## src/rtl/wb_pipe_reg_pkg.sv

```systemverilog
// Shared widths and writeback payload layout for the MEM/WB pipeline register.
package wb_pipe_reg_pkg;

    localparam int unsigned DATA_WIDTH     = 32;
    localparam int unsigned RADDR_WIDTH    = 5;
    localparam int unsigned CSR_ADDR_WIDTH = 12;
    localparam int unsigned ZERO_REG       = 0;

    typedef struct packed {
        logic                      reg_we;
        logic [RADDR_WIDTH-1:0]    reg_waddr;
        logic [DATA_WIDTH-1:0]     reg_wdata;
        logic                      csr_we;
        logic [CSR_ADDR_WIDTH-1:0] csr_waddr;
        logic [DATA_WIDTH-1:0]     csr_wdata;
    } wb_payload_t;

    // Flattened payload width for non-default parameterisations.
    function automatic int unsigned payload_width(int unsigned dw, int unsigned rw, int unsigned cw);
        return 2 + 2 * dw + rw + cw;
    endfunction

endpackage

```

## src/rtl/wb_skid_entry.sv

```systemverilog
// One pipeline entry: payload plus valid bit, with load and clear (clear wins).
module wb_skid_entry #(
    parameter int unsigned W = 8
) (
    input  logic         clk_i,
    input  logic         rst_i,
    input  logic         load_i,
    input  logic         clear_i,
    input  logic [W-1:0] d_i,
    output logic         valid_o,
    output logic [W-1:0] q_o
);

    logic         valid_q;
    logic [W-1:0] data_q;

    // Clear only drops the valid bit; the payload stays visible on the outputs.
    always_ff @(posedge clk_i) begin
        if (rst_i) begin
            valid_q <= 1'b0;
            data_q  <= '0;
        end else if (clear_i) begin
            valid_q <= 1'b0;
        end else if (load_i) begin
            valid_q <= 1'b1;
            data_q  <= d_i;
        end
    end

    assign valid_o = valid_q;
    assign q_o     = data_q;

endmodule

```

## src/rtl/wb_pipe_reg.sv

```systemverilog
// MEM/WB pipeline register: output entry plus optional skid entry, gated writes,
// interrupt flush and a per-retire pulse with a wrapping retire counter.
module wb_pipe_reg
    import wb_pipe_reg_pkg::*;
#(
    parameter int unsigned DATA_WIDTH     = wb_pipe_reg_pkg::DATA_WIDTH,
    parameter int unsigned RADDR_WIDTH    = wb_pipe_reg_pkg::RADDR_WIDTH,
    parameter int unsigned CSR_ADDR_WIDTH = wb_pipe_reg_pkg::CSR_ADDR_WIDTH,
    parameter int unsigned CNT_WIDTH      = 64,
    parameter bit          SKID_EN        = 1'b1
) (
    input  logic                      clk_i,
    input  logic                      rst_i,
    input  logic                      in_valid_i,
    output logic                      in_ready_o,
    input  logic                      reg_we_i,
    input  logic [RADDR_WIDTH-1:0]    reg_waddr_i,
    input  logic [DATA_WIDTH-1:0]     reg_wdata_i,
    input  logic                      csr_we_i,
    input  logic [CSR_ADDR_WIDTH-1:0] csr_waddr_i,
    input  logic [DATA_WIDTH-1:0]     csr_wdata_i,
    input  logic                      wb_stall_i,
    input  logic                      flush_int_i,
    output logic                      reg_we_o,
    output logic [RADDR_WIDTH-1:0]    reg_waddr_o,
    output logic [DATA_WIDTH-1:0]     reg_wdata_o,
    output logic                      csr_we_o,
    output logic [CSR_ADDR_WIDTH-1:0] csr_waddr_o,
    output logic [DATA_WIDTH-1:0]     csr_wdata_o,
    output logic                      instret_incr_o,
    output logic [CNT_WIDTH-1:0]      retired_cnt_o
);

    localparam int unsigned PW = payload_width(DATA_WIDTH, RADDR_WIDTH, CSR_ADDR_WIDTH);

    logic [PW-1:0] in_pl, o_d, o_q, s_q;
    logic          o_valid, s_valid;
    logic          o_load, o_clear, s_load, s_clear;
    logic          accept, commit, o_reg_we, o_csr_we;

    assign in_pl = {reg_we_i, reg_waddr_i, reg_wdata_i, csr_we_i, csr_waddr_i, csr_wdata_i};
    assign {o_reg_we, reg_waddr_o, reg_wdata_o, o_csr_we, csr_waddr_o, csr_wdata_o} = o_q;

    assign accept = in_valid_i & in_ready_o;
    assign commit = o_valid & ~wb_stall_i;

    always_comb begin
        o_load  = 1'b0;
        o_clear = 1'b0;
        s_load  = 1'b0;
        s_clear = 1'b0;
        o_d     = in_pl;
        if (flush_int_i) begin
            o_clear = 1'b1;
            s_clear = 1'b1;
        end else if (commit) begin
            if (s_valid) begin
                o_load = 1'b1;
                o_d    = s_q;
            end else if (accept) begin
                o_load = 1'b1;
            end else begin
                o_clear = 1'b1;
            end
            if (s_valid && accept) s_load = 1'b1;
            else                   s_clear = 1'b1;
        end else if (accept) begin
            if (!o_valid) o_load = 1'b1;
            else          s_load = 1'b1;
        end
    end

    wb_skid_entry #(.W(PW)) u_entry_o (
        .clk_i   (clk_i),
        .rst_i   (rst_i),
        .load_i  (o_load),
        .clear_i (o_clear),
        .d_i     (o_d),
        .valid_o (o_valid),
        .q_o     (o_q)
    );

    generate
        if (SKID_EN) begin : g_skid
            wb_skid_entry #(.W(PW)) u_entry_s (
                .clk_i   (clk_i),
                .rst_i   (rst_i),
                .load_i  (s_load),
                .clear_i (s_clear),
                .d_i     (in_pl),
                .valid_o (s_valid),
                .q_o     (s_q)
            );
            // Ready comes straight from the skid valid register.
            assign in_ready_o = ~s_valid;
        end else begin : g_noskid
            assign s_valid    = 1'b0;
            assign s_q        = '0;
            assign in_ready_o = ~o_valid | ~wb_stall_i;
        end
    endgenerate

    assign reg_we_o = commit & o_reg_we & (reg_waddr_o != RADDR_WIDTH'(ZERO_REG));
    assign csr_we_o = commit & o_csr_we;

    logic                 instret_q;
    logic [CNT_WIDTH-1:0] cnt_q, cnt_d;

    // A commit in a flush cycle still retires; only reset clears the counter.
    assign cnt_d = cnt_q + CNT_WIDTH'(commit);

    always_ff @(posedge clk_i) begin
        if (rst_i) begin
            instret_q <= 1'b0;
            cnt_q     <= '0;
        end else begin
            instret_q <= commit;
            cnt_q     <= cnt_d;
        end
    end

    assign instret_incr_o = instret_q;
    assign retired_cnt_o  = cnt_q;

endmodule

```

## config.mk

```make
export PLATFORM = asap7
export DESIGN_NAME = wb_pipe_reg
export DESIGN_NICKNAME = d
export VERILOG_FILES = /design/src/rtl/wb_pipe_reg_pkg.sv /design/src/rtl/wb_skid_entry.sv /design/src/rtl/wb_pipe_reg.sv
export SDC_FILE = /design/constraint.sdc
export NUM_CORES = 1
export LEC_CHECK = 0
export BUFFER_PORTS_ARGS = -buffer_cell BUFx4_ASAP7_75t_R
export CAP_MARGIN = 5
export CORE_AREA = 1 1 22.3 22.5
export CORNER = BC
export CTS_CLUSTER_DIAMETER = 40
export DETAILED_ROUTE_END_ITERATION = 7
export DIE_AREA = 0 0 23.3 23.5
export GPL_TIMING_DRIVEN = 0
export PLACE_DENSITY = 0.69
export SLEW_MARGIN = 20
export SYNTH_ARGS = -nofsm -noshare
export SYNTH_HDL_FRONTEND = slang
export SYNTH_SLANG_ARGS = --single-unit
```

## constraint.sdc

```tcl
# times in ps, capacitances in fF
create_clock -name clk_i -period 260 [get_ports clk_i]
set_clock_uncertainty 20 [all_clocks]
set_input_delay 13 -clock clk_i [delete_from_list [all_inputs] [get_ports clk_i]]
set_output_delay 13 -clock clk_i [all_outputs]
set_load 5 [all_outputs]
```

==> reports/metrics.cfg, run 1 <==
[yosys]
synthAdderAreaFrac_pct = 0
synth_compound_area_share_pct = 26.1
ys_ff_latch = 233
yosysUniqueCellTypes = 31
netlist.area_leader.share_pct = 42.3
synth.area.top_cells = DFFHQNx1 (42%), OA211x2 (13%), AOI211x1 (10%), NAND2x1 (10%), BUFx2 (7.5%)
ys_seq_area_share_pct = 42.3
netlist_area_sq_um = 160
avgSynthCellArea_sq_um = 0.132
synth-xor-area-share_pct = 0.300
synth_comb_area_leader = compound AO/OA/AOI/OAI gates
synth_largest_area_cell = DFFHQNx1
synth_nets = 1300
yosysWarnings = 1
synthSimpleGateAreaFrac_pct = 19.1
synth_cells = 1212

[route]
drc_errors = 0
num_vias = 13600
routed_wl_mm = 4.33
drt-vias-per-instance = 6.75
wl_per_cell_um = 2.14
ant_nets = 0
drt-initial-drc-count = 340
first_pass_iters = 4

[worst_setup_path]
critPathCapture = retired_cnt_o[50]
ff2ff_path_depth = 6
crit_path_end_kind = flip-flop
critPathLaunchType = flip-flop
crit_start = retired_cnt_o[18]
worstPathRequired_ps = 293
arrival_ps = 309
critPathMaxFanout = 6
reg2reg_slack_ps = -17
worstReg2RegEnd = retired_cnt_o[50]
criticalPathCategory = flip-flop to flip-flop
rr_startpoint = retired_cnt_o[18]

[pwr]
powerDensity_nw_per_um2 = 13100
ir_drop_mv = 9.46
finalPower_w = 0.00294
leakagePower_nw = 145

[timing]
slew_violations = 0
finalCritPeriodShare_pct = 106
fmax_ghz = 3.62
min_period_ps = 277
rsz0062_at_grt = yes
relSlewSlack_pct = 82.7
worstMarginPinSlew_ps = 55.5
hold_violations = 0
timing.setup.tns_ps = -224
setup_viol = 29
setup_ws_ps = -16.6

[die]
fp.dieH_um = 23.5
start_util_pct = 35.5
rows = 79
pin_count = 237
dieArea_sq_um = 548
die_w_um = 23.3
core_area_sq_um = 453

[cts]
cts_sinks = 233
cts_buffer_depth = 3
cts_tree = built
root_buffer = BUFx8
path_clk_slew_ps = 15
numCtsBuffers = 14
clk_latency_ps = 65
htree_levels = 1

[global_route]
grt_start_max_net_pins = 24
grt_overflow = 0
grt_use_total_pct = 9.21
grt_pass1_wl_mm = 6.61
grt_pass1_vias = 13000

[placement]
io_buffer_count = 235
place_ws_ps = -42.6
dpl.hpwl_mm = 2.95
place.gp.congestion = 0.552

[min_path]
hp-class = input port to flip-flop

[finish]
diodes = 0
layout-drive-gt1-share_pct = 56.5
fin_nets = 1943
area_growth_pct = 40.3
final_common_cell = BUFx2
layout_common_cells = BUFx2 (502), BUFx4 (235), DFFHQNx1 (228)
post-route-util_pct = 49.7

[status]
violations = negative setup slack
status = finished, violations left

[flow_run]
maxCapViolations = 0

==> cell type report <==
cell class              count  area [sq um]
plain buffers             166          12.6
clock buffers              23          5.09
clock inverters             1         0.350
fillers                  2178           228
inverters                 162          7.19
multi-input cells         648          73.4
flip-flops and latches    233          68.0
well taps                 158          4.61
repair buffers            630          53.9
==> flip-flops by register name (all words and copies together), names as in the netlist <==
signal,count
u_entry_o.q_o,83
retired_cnt_o,64
u_entry_o.valid_o,1
g_skid.u_entry_s.q_o,83
instret_incr_o,1
g_skid.u_entry_s.valid_o,1
==> kinds of logic after synthesis <==
| family | count (synthesis) |
|---|---|
| xor gates and xnor gates | 3 |
| DFF | 233 |
| and+or+nand+nor | 335 |
| buffers and inverters | 331 |
| AOI/OAI and AO/OA | 310 |
==> routing by layer <==
metal / vias to the layer above / GRT usage, % / wire length (um)
M6: 0 / 0 / 0
M5: 0 / 2.09 / 144
M2: 7224 / 20.9 / 1590
M4: 156 / 2.17 / 399
M3: 871 / 19.5 / 2190
M7: - / 0 / 0
M1: 5385 / - / -
==> Yosys cell counts <==
cell type	n
OR5x2	1
AO21x1	4
NOR3x1	2
NOR2x1	6
AOI21x1	6
OAI21x1	14
AND3x2	1
NAND2x1	184
OA211x2	181
OR4x2	2
AND2x2	3
OA21x2	6
OR2x4	1
BUFx3	1
AOI211x1	94
INVx1	162
AND5x1	1
AND4x1	1
OR3x2	2
OR4x1	39
OR3x1	35
XNOR2x2	3
AOI221x1	4
BUFx2	166
OR3x4	2
AND3x1	25
BUFx6f	2
OR2x2	18
AO221x1	1
DFFHQNx1	233
OR5x1	12
==> metrics by stage <==
| step | cell area [sq um] | hold WS, ps | cells |
|---|---|---|---|
| after floorplan | 161 | -9.75 | 1212 |
| after global placement | 189 | 11.5 | 1605 |
| after detailed placement | 189 | 12.3 | 1605 |
| after CTS | 221 | -29.7 | 1981 |
| after global routing | 225 | 0.0704 | 2021 |
| final | 225 | 0.351 | 2021 |
==> power by group <==
group / leakage [nW] / internal [W] / total [W] / switching (W)
Clock: 4.96 / 0.000529 / 0.00102 / 0.000487
Combinational: 102 / 0.000268 / 0.000488 / 0.000220
Sequential: 38.4 / 0.00141 / 0.00144 / 0.0000295
Total: 145 / 0.00220 / 0.00294 / 0.000736
==> worst max-delay path, stage by stage, from the launching register on <==
cell	delay, ps
DFFHQNx1	49
OR4x1	37
OR5x1	38
OR4x2	37
OR5x1	45
NAND2x1	15
AND3x2	21
==> worst min path at each step <==
| stage | from | end | depth (start not counted) |
|---|---|---|---|
| 2_1_floorplan | flush_int_i | u_entry_o.valid_o | 1 |
| 3_3_place_gp | flush_int_i | u_entry_o.valid_o | 2 |
| 3_5_place_dp | flush_int_i | u_entry_o.valid_o | 2 |
| 4_1_cts | wb_stall_i | retired_cnt_o[1] | 4 |
| 5_1_grt | wb_stall_i | u_entry_o.valid_o | 6 |
| 6_report | wb_stall_i | u_entry_o.valid_o | 6 |
==> repair_timing <==
action	in CTS	in global routing
setup buffers	22	24
endpoints found under the hold margin	205	37
resized for setup	37	14
pin swaps	23	21
hold buffers	331	18
endpoints found under the setup margin	114	40
(Power assumes the default switching activity.)
==> inputs of run 2 (changes only) <==
--- a/config.mk
+++ b/config.mk
@@ -7,13 +7,15 @@
 export LEC_CHECK = 0
 export BUFFER_PORTS_ARGS = -buffer_cell BUFx4_ASAP7_75t_R
 export CAP_MARGIN = 5
-export CORE_AREA = 1 1 22.3 22.5
+export CELL_PAD_IN_SITES_DETAIL_PLACEMENT = 1
+export CELL_PAD_IN_SITES_GLOBAL_PLACEMENT = 2
+export CORE_AREA = 1 1 23.2 23.4
 export CORNER = BC
 export CTS_CLUSTER_DIAMETER = 40
 export DETAILED_ROUTE_END_ITERATION = 7
-export DIE_AREA = 0 0 23.3 23.5
+export DIE_AREA = 0 0 24.2 24.4
 export GPL_TIMING_DRIVEN = 0
-export PLACE_DENSITY = 0.69
+export PLACE_DENSITY = 0.88
 export SLEW_MARGIN = 20
 export SYNTH_ARGS = -nofsm -noshare
 export SYNTH_HDL_FRONTEND = slang
==> run 2 against run 1 <==
Effect of this change:
- the flow still finishes with violations (negative setup slack)
- global-route usage is 0.29 points higher
- design area grew 0.32%
- sequential power about the same
- first-iteration DRC count fell by 5.6%
- cell count grew 0.79%
- clock power hardly changed
- wire length is 14% higher
- worst hold slack improved by 0.059 ps
- register-to-register slack better by 6 ps
- core utilization decreased by 3.7 points
- critical endpoint is now retired_cnt_o[51]
==> reports/metrics.cfg, run 2 (synthesis results as in run 1) <==
[status]
status = finished, violations left
violations = negative setup slack

[pwr]
powerDensity_nw_per_um2 = 13200
p_comb_share_pct = 16.7
internal_power_w = 0.00221
leakagePower_nw = 145
switching_share_pct = 25.9
power.switching_w = 0.000775
p_clk_share_pct = 35.2
ir_drop_mv = 5.87
p_seq_share_pct = 48.1

[cts]
cts_sinks = 233
cts_buffer_depth = 3
numCtsBuffers = 15
root_buffer = BUFx8
cts_tree = built
clk_latency_ps = 66
htree_levels = 1
path_clk_slew_ps = 18

[global_route]
grt_pass1_vias = 13600
grt_use_total_pct = 9.49
grt_start_max_net_pins = 23
grt_overflow = 0
grt_pass1_wl_mm = 7.23

[min_path]
hp-class = input port to flip-flop

[finish]
fin_nets = 1954
final_common_cell = BUFx2
area_growth_pct = 40.7
design_area_sq_um = 226
multiInputGateArea_sq_um = 73.2
register_area_sq_um = 68.0
layout-drive-gt1-share_pct = 56.8
diodes = 0
nFillCells = 3172
layout_common_cells = BUFx2 (509), BUFx4 (235), DFFHQNx1 (226)

[worst_setup_path]
slowest_stage = OR5x2
crit_start = retired_cnt_o[2]
reg2reg_slack_ps = -11
worstPathRequired_ps = 288
critPathLaunchType = flip-flop
path_cells = OR5x2, OR3x1, BUFx6f, OR4x2, OR2x6, OR4x1, AOI211x1
critPathCapture = retired_cnt_o[51]
crit_path_end_kind = flip-flop
cpPeakStageDelay_ps = 44
critPathMaxFanout = 7
criticalPathCategory = flip-flop to flip-flop
arrival_ps = 299
worstReg2RegEnd = retired_cnt_o[51]
ff2ff_path_depth = 7
rr_startpoint = retired_cnt_o[2]

[route]
num_vias = 14000
wl_per_cell_um = 2.42
drc_errors = 0
ant_nets = 0
drt-vias-per-instance = 6.86
first_pass_iters = 5
drt-m2-wl_mm = 1.85
wl_m3_mm = 2.58
m4_length_um = 360
routed_wl_mm = 4.92
drt-initial-drc-count = 321

[die]
die_w_um = 24.2
dieArea_sq_um = 590
fp.dieH_um = 24.4
core_area_sq_um = 490
pin_count = 237
rows = 82
start_util_pct = 32.7

[timing]
fmax_ghz = 3.69
relSlewSlack_pct = 82.6
min_period_ps = 271
slew_violations = 0
hold_violations = 0
finalCritPeriodShare_pct = 104
setup_viol = 12
rsz0062_at_grt = yes
setup_ws_ps = -10.9
worstMarginPinSlew_ps = 55.7
holdWs_ps = 0.411

[placement]
placed_area_sq_um = 189
place.gp.congestion = 0.540
io_buffer_count = 235
dpl.hpwl_mm = 3.18

[flow_run]
maxCapViolations = 0

==> run 2: worst max-delay path: cells and delay by family, from the launching register on <==
family / cells / cell delay, ps
buffers and inverters: 1 / 15
AO/OA/AOI/OAI: 1 / 11
AND/OR/NAND/NOR: 5 / 166
flip-flops: 1 / 38
==> run 2: routing by layer <==
layer	GRT usage, %	up-vias	share of wire (%)
M2	20.6	7683	37
M3	21.3	732	52
M7	0	-	0
M6	0	0	0
M1	-	5406	-
M5	1.85	0	2.8
M4	1.96	148	7.3
==> run 2: power by group through the flow <==
stage          registers, W  logic, W  clock network [W]
2_1_floorplan       0.00148  0.000245                  0
3_3_place_gp        0.00148  0.000390                  0
3_5_place_dp        0.00148  0.000393                  0
4_1_cts             0.00144  0.000484            0.00106
5_1_grt             0.00144  0.000519            0.00110
6_report            0.00144  0.000499            0.00105
==> run 2: area by class of cell <==
cell class | instances | share of cell area [%]
Clock buffer | 20 | 2.20
Sequential cell | 233 | 30.1
Timing Repair Buffer | 641 | 24.1
Inverter | 162 | 3.15
Buffer | 165 | 5.60
Tap cell | 164 | 2.12
Multi-Input combinational cell | 648 | 32.4
Clock inverter | 4 | 0.310
==> run 2: what timing repair did <==
item                                    CTS  global route
gates resized for setup                  20            23
endpoints found under the hold margin   192            65
endpoints found under the setup margin   83           111
hold buffers                            331            30
setup buffers                            19            26
pin swaps                                18            17
==> run 2: through the flow <==
step | instances | worst slack [ps] | utilization [%] | TNS (ps) | power, W
4_1_cts | 1984 | -13.8 | 45.1 | -114 | 0.00298
5_1_grt | 2037 | -16.7 | 46.1 | -165 | 0.00305
6_report | 2037 | -10.9 | 46.1 | -70.0 | 0.00299
2_1_floorplan | 1212 | -26.5 | - | -174 | 0.00172
3_3_place_gp | 1611 | -43.4 | 38.6 | -678 | 0.00187
3_5_place_dp | 1611 | -44.9 | 38.6 | -767 | 0.00187
==> run 2: worst min-delay path by stage <==
stage                         start                end  cells past startpoint
finish              csr_wdata_i[24]  u_entry_o.q_o[24]                      7
global route        reg_wdata_i[22]  u_entry_o.q_o[67]                      7
CTS                      wb_stall_i   retired_cnt_o[1]                      4
detailed placement      flush_int_i  u_entry_o.valid_o                      2
global placement        flush_int_i  u_entry_o.valid_o                      2
floorplan               flush_int_i  u_entry_o.valid_o                      1
==> inputs of run 3 (changes only) <==
--- a/config.mk
+++ b/config.mk
@@ -5,6 +5,7 @@
 export SDC_FILE = /design/constraint.sdc
 export NUM_CORES = 1
 export LEC_CHECK = 0
+export ABC_CLOCK_PERIOD_IN_PS = 260
 export BUFFER_PORTS_ARGS = -buffer_cell BUFx4_ASAP7_75t_R
 export CAP_MARGIN = 5
 export CELL_PAD_IN_SITES_DETAIL_PLACEMENT = 1
@@ -15,6 +16,7 @@
 export DETAILED_ROUTE_END_ITERATION = 7
 export DIE_AREA = 0 0 24.2 24.4
 export GPL_TIMING_DRIVEN = 0
+export MAX_ROUTING_LAYER = M5
 export PLACE_DENSITY = 0.88
 export SLEW_MARGIN = 20
 export SYNTH_ARGS = -nofsm -noshare
==> run 3 against run 2 <==
Effect of this change:
- the run still ends with negative setup slack unresolved
- combinational power hardly changed
- fmax increased by 0.93%
- setup slack improved by 2.5 ps
- first-iteration DRC count is 8.1% higher
- critical path depth is the same
- via count decreased by 1.1%
- clock-buffer cell count unchanged
- cell count increased by 0.20%
- global-route usage increased by 2.9 points
- sequential share of layout area about the same
- wire length fell by 0.69%
- sequential power about the same
- highest routed layer unchanged
==> reports/metrics.cfg, run 3 (synthesis results as in run 1) <==
[pwr]
leakagePower_nw = 145
powerDensity_nw_per_um2 = 13200
ir_drop_mv = 5.83

[route]
ant_nets = 0
routed_wl_mm = 4.89
num_vias = 13800
first_pass_iters = 4
drc_errors = 0
drt-initial-drc-count = 347
wl_per_cell_um = 2.39
drt-vias-per-instance = 6.77

[timing]
min_period_ps = 268
fmax_ghz = 3.73
setup_viol = 11
worstMarginPinSlew_ps = 53.2
setup_ws_ps = -8.41
rsz0062_at_grt = yes
relSlewSlack_pct = 83.4
hold_violations = 0
holdWs_ps = 1.31
finalCritPeriodShare_pct = 103
slew_violations = 0

[cts]
path_clk_slew_ps = 16
cts_sinks = 233
htree_levels = 1
root_buffer = BUFx8
numCtsBuffers = 15
clk_latency_ps = 66
cts_buffer_depth = 3
cts_tree = built

[global_route]
grt_use_total_pct = 12.4
grt_pass1_wl_mm = 7.21
grt_start_max_net_pins = 23
grt_pass1_vias = 13600
grt_overflow = 0

[worst_setup_path]
arrival_ps = 298
critPathCapture = retired_cnt_o[51]
reg2reg_slack_ps = -8
ff2ff_path_depth = 7
critPathMaxFanout = 7
crit_start = retired_cnt_o[2]
worstReg2RegEnd = retired_cnt_o[51]
crit_path_end_kind = flip-flop
critPathLaunchType = flip-flop
criticalPathCategory = flip-flop to flip-flop
worstPathRequired_ps = 289
rr_startpoint = retired_cnt_o[2]

[placement]
placed_cells = 1611
dpl.hpwl_mm = 3.18
io_buffer_count = 235
place.gp.congestion = 0.586

[die]
die_w_um = 24.2
rows = 82
core_area_sq_um = 490
fp.dieH_um = 24.4
dieArea_sq_um = 590
pin_count = 237
start_util_pct = 32.7

[finish]
final_common_cell = BUFx2
layout_common_cells = BUFx2 (510), BUFx4 (235), DFFHQNx1 (226)
layout-drive-gt1-share_pct = 56.8
fin_nets = 1958
diodes = 0
area_growth_pct = 40.9
post-route-util_pct = 46.1
finalNonFillerCells = 2041

[status]
status = finished, violations left
violations = negative setup slack

[min_path]
hp-class = input port to flip-flop

[flow_run]
maxCapViolations = 0

-- run 3: cell count changes in the layout (fill, tap and decap cells not counted), sizes merged --
cell  change
BUF       +4
-- run 3: critical path, stage by stage (launching register included) --
cell      delay (ps)
DFFHQNx1          38
OR5x2             44
OR3x1             25
BUFx6f            15
OR4x2             39
OR2x6             25
OR4x1             31
AOI211x1          11
-- run 3: worst min-delay path by stage --
stage	start	end	slack, ps	depth (start not counted)
5_1_grt	reg_wdata_i[29]	u_entry_o.q_o[74]	0.8	7
4_1_cts	wb_stall_i	retired_cnt_o[1]	-32	4
3_3_place_gp	flush_int_i	u_entry_o.valid_o	12	2
3_5_place_dp	flush_int_i	u_entry_o.valid_o	12	2
2_1_floorplan	flush_int_i	u_entry_o.valid_o	-10	1
6_report	csr_wdata_i[24]	u_entry_o.q_o[24]	1	7
-- run 3: cell type report --
type                            count  area, sq um
Buffer                            165         12.7
Clock buffer                       20         4.96
Clock inverter                      4        0.700
Fill cell                        3180          264
Inverter                          162         7.12
Multi-Input combinational cell    648         73.2
Sequential cell                   233         68.0
Tap cell                          164         4.78
Timing Repair Buffer              645         54.6
-- run 3: metrics by stage --
step,power [W],setup slack (ps),cell area (sq um),setup TNS (ps)
3_3_place_gp,0.00187,-43.4,189,-682
5_1_grt,0.00305,-16.2,226,-164
3_5_place_dp,0.00187,-45.0,189,-774
2_1_floorplan,0.00172,-26.5,161,-174
4_1_cts,0.00298,-13.9,221,-115
6_report,0.00299,-8.41,226,-51.0
-- run 3: layer usage --
layer / wire, um / track usage (%)
M7: 0 / -
M6: 0 / -
M5: 144 / 1.92
M4: 342 / 1.87
M3: 2540 / 21.2
M2: 1860 / 20.6
-- run 3: where the power goes --
| group | switching, W | internal (W) |
|---|---|---|
| logic | 0.000228 | 0.000271 |
| clock network | 0.000515 | 0.000534 |
| registers | 0.0000304 | 0.00141 |
-- run 3: repair_timing --
| action | in CTS | in global routing |
|---|---|---|
| pin swaps | 18 | 19 |
| endpoints found under the setup margin | 84 | 111 |
| hold endpoints to repair | 192 | 66 |
| resized for setup | 20 | 21 |
| hold buffers | 331 | 31 |
| setup buffers | 19 | 29 |
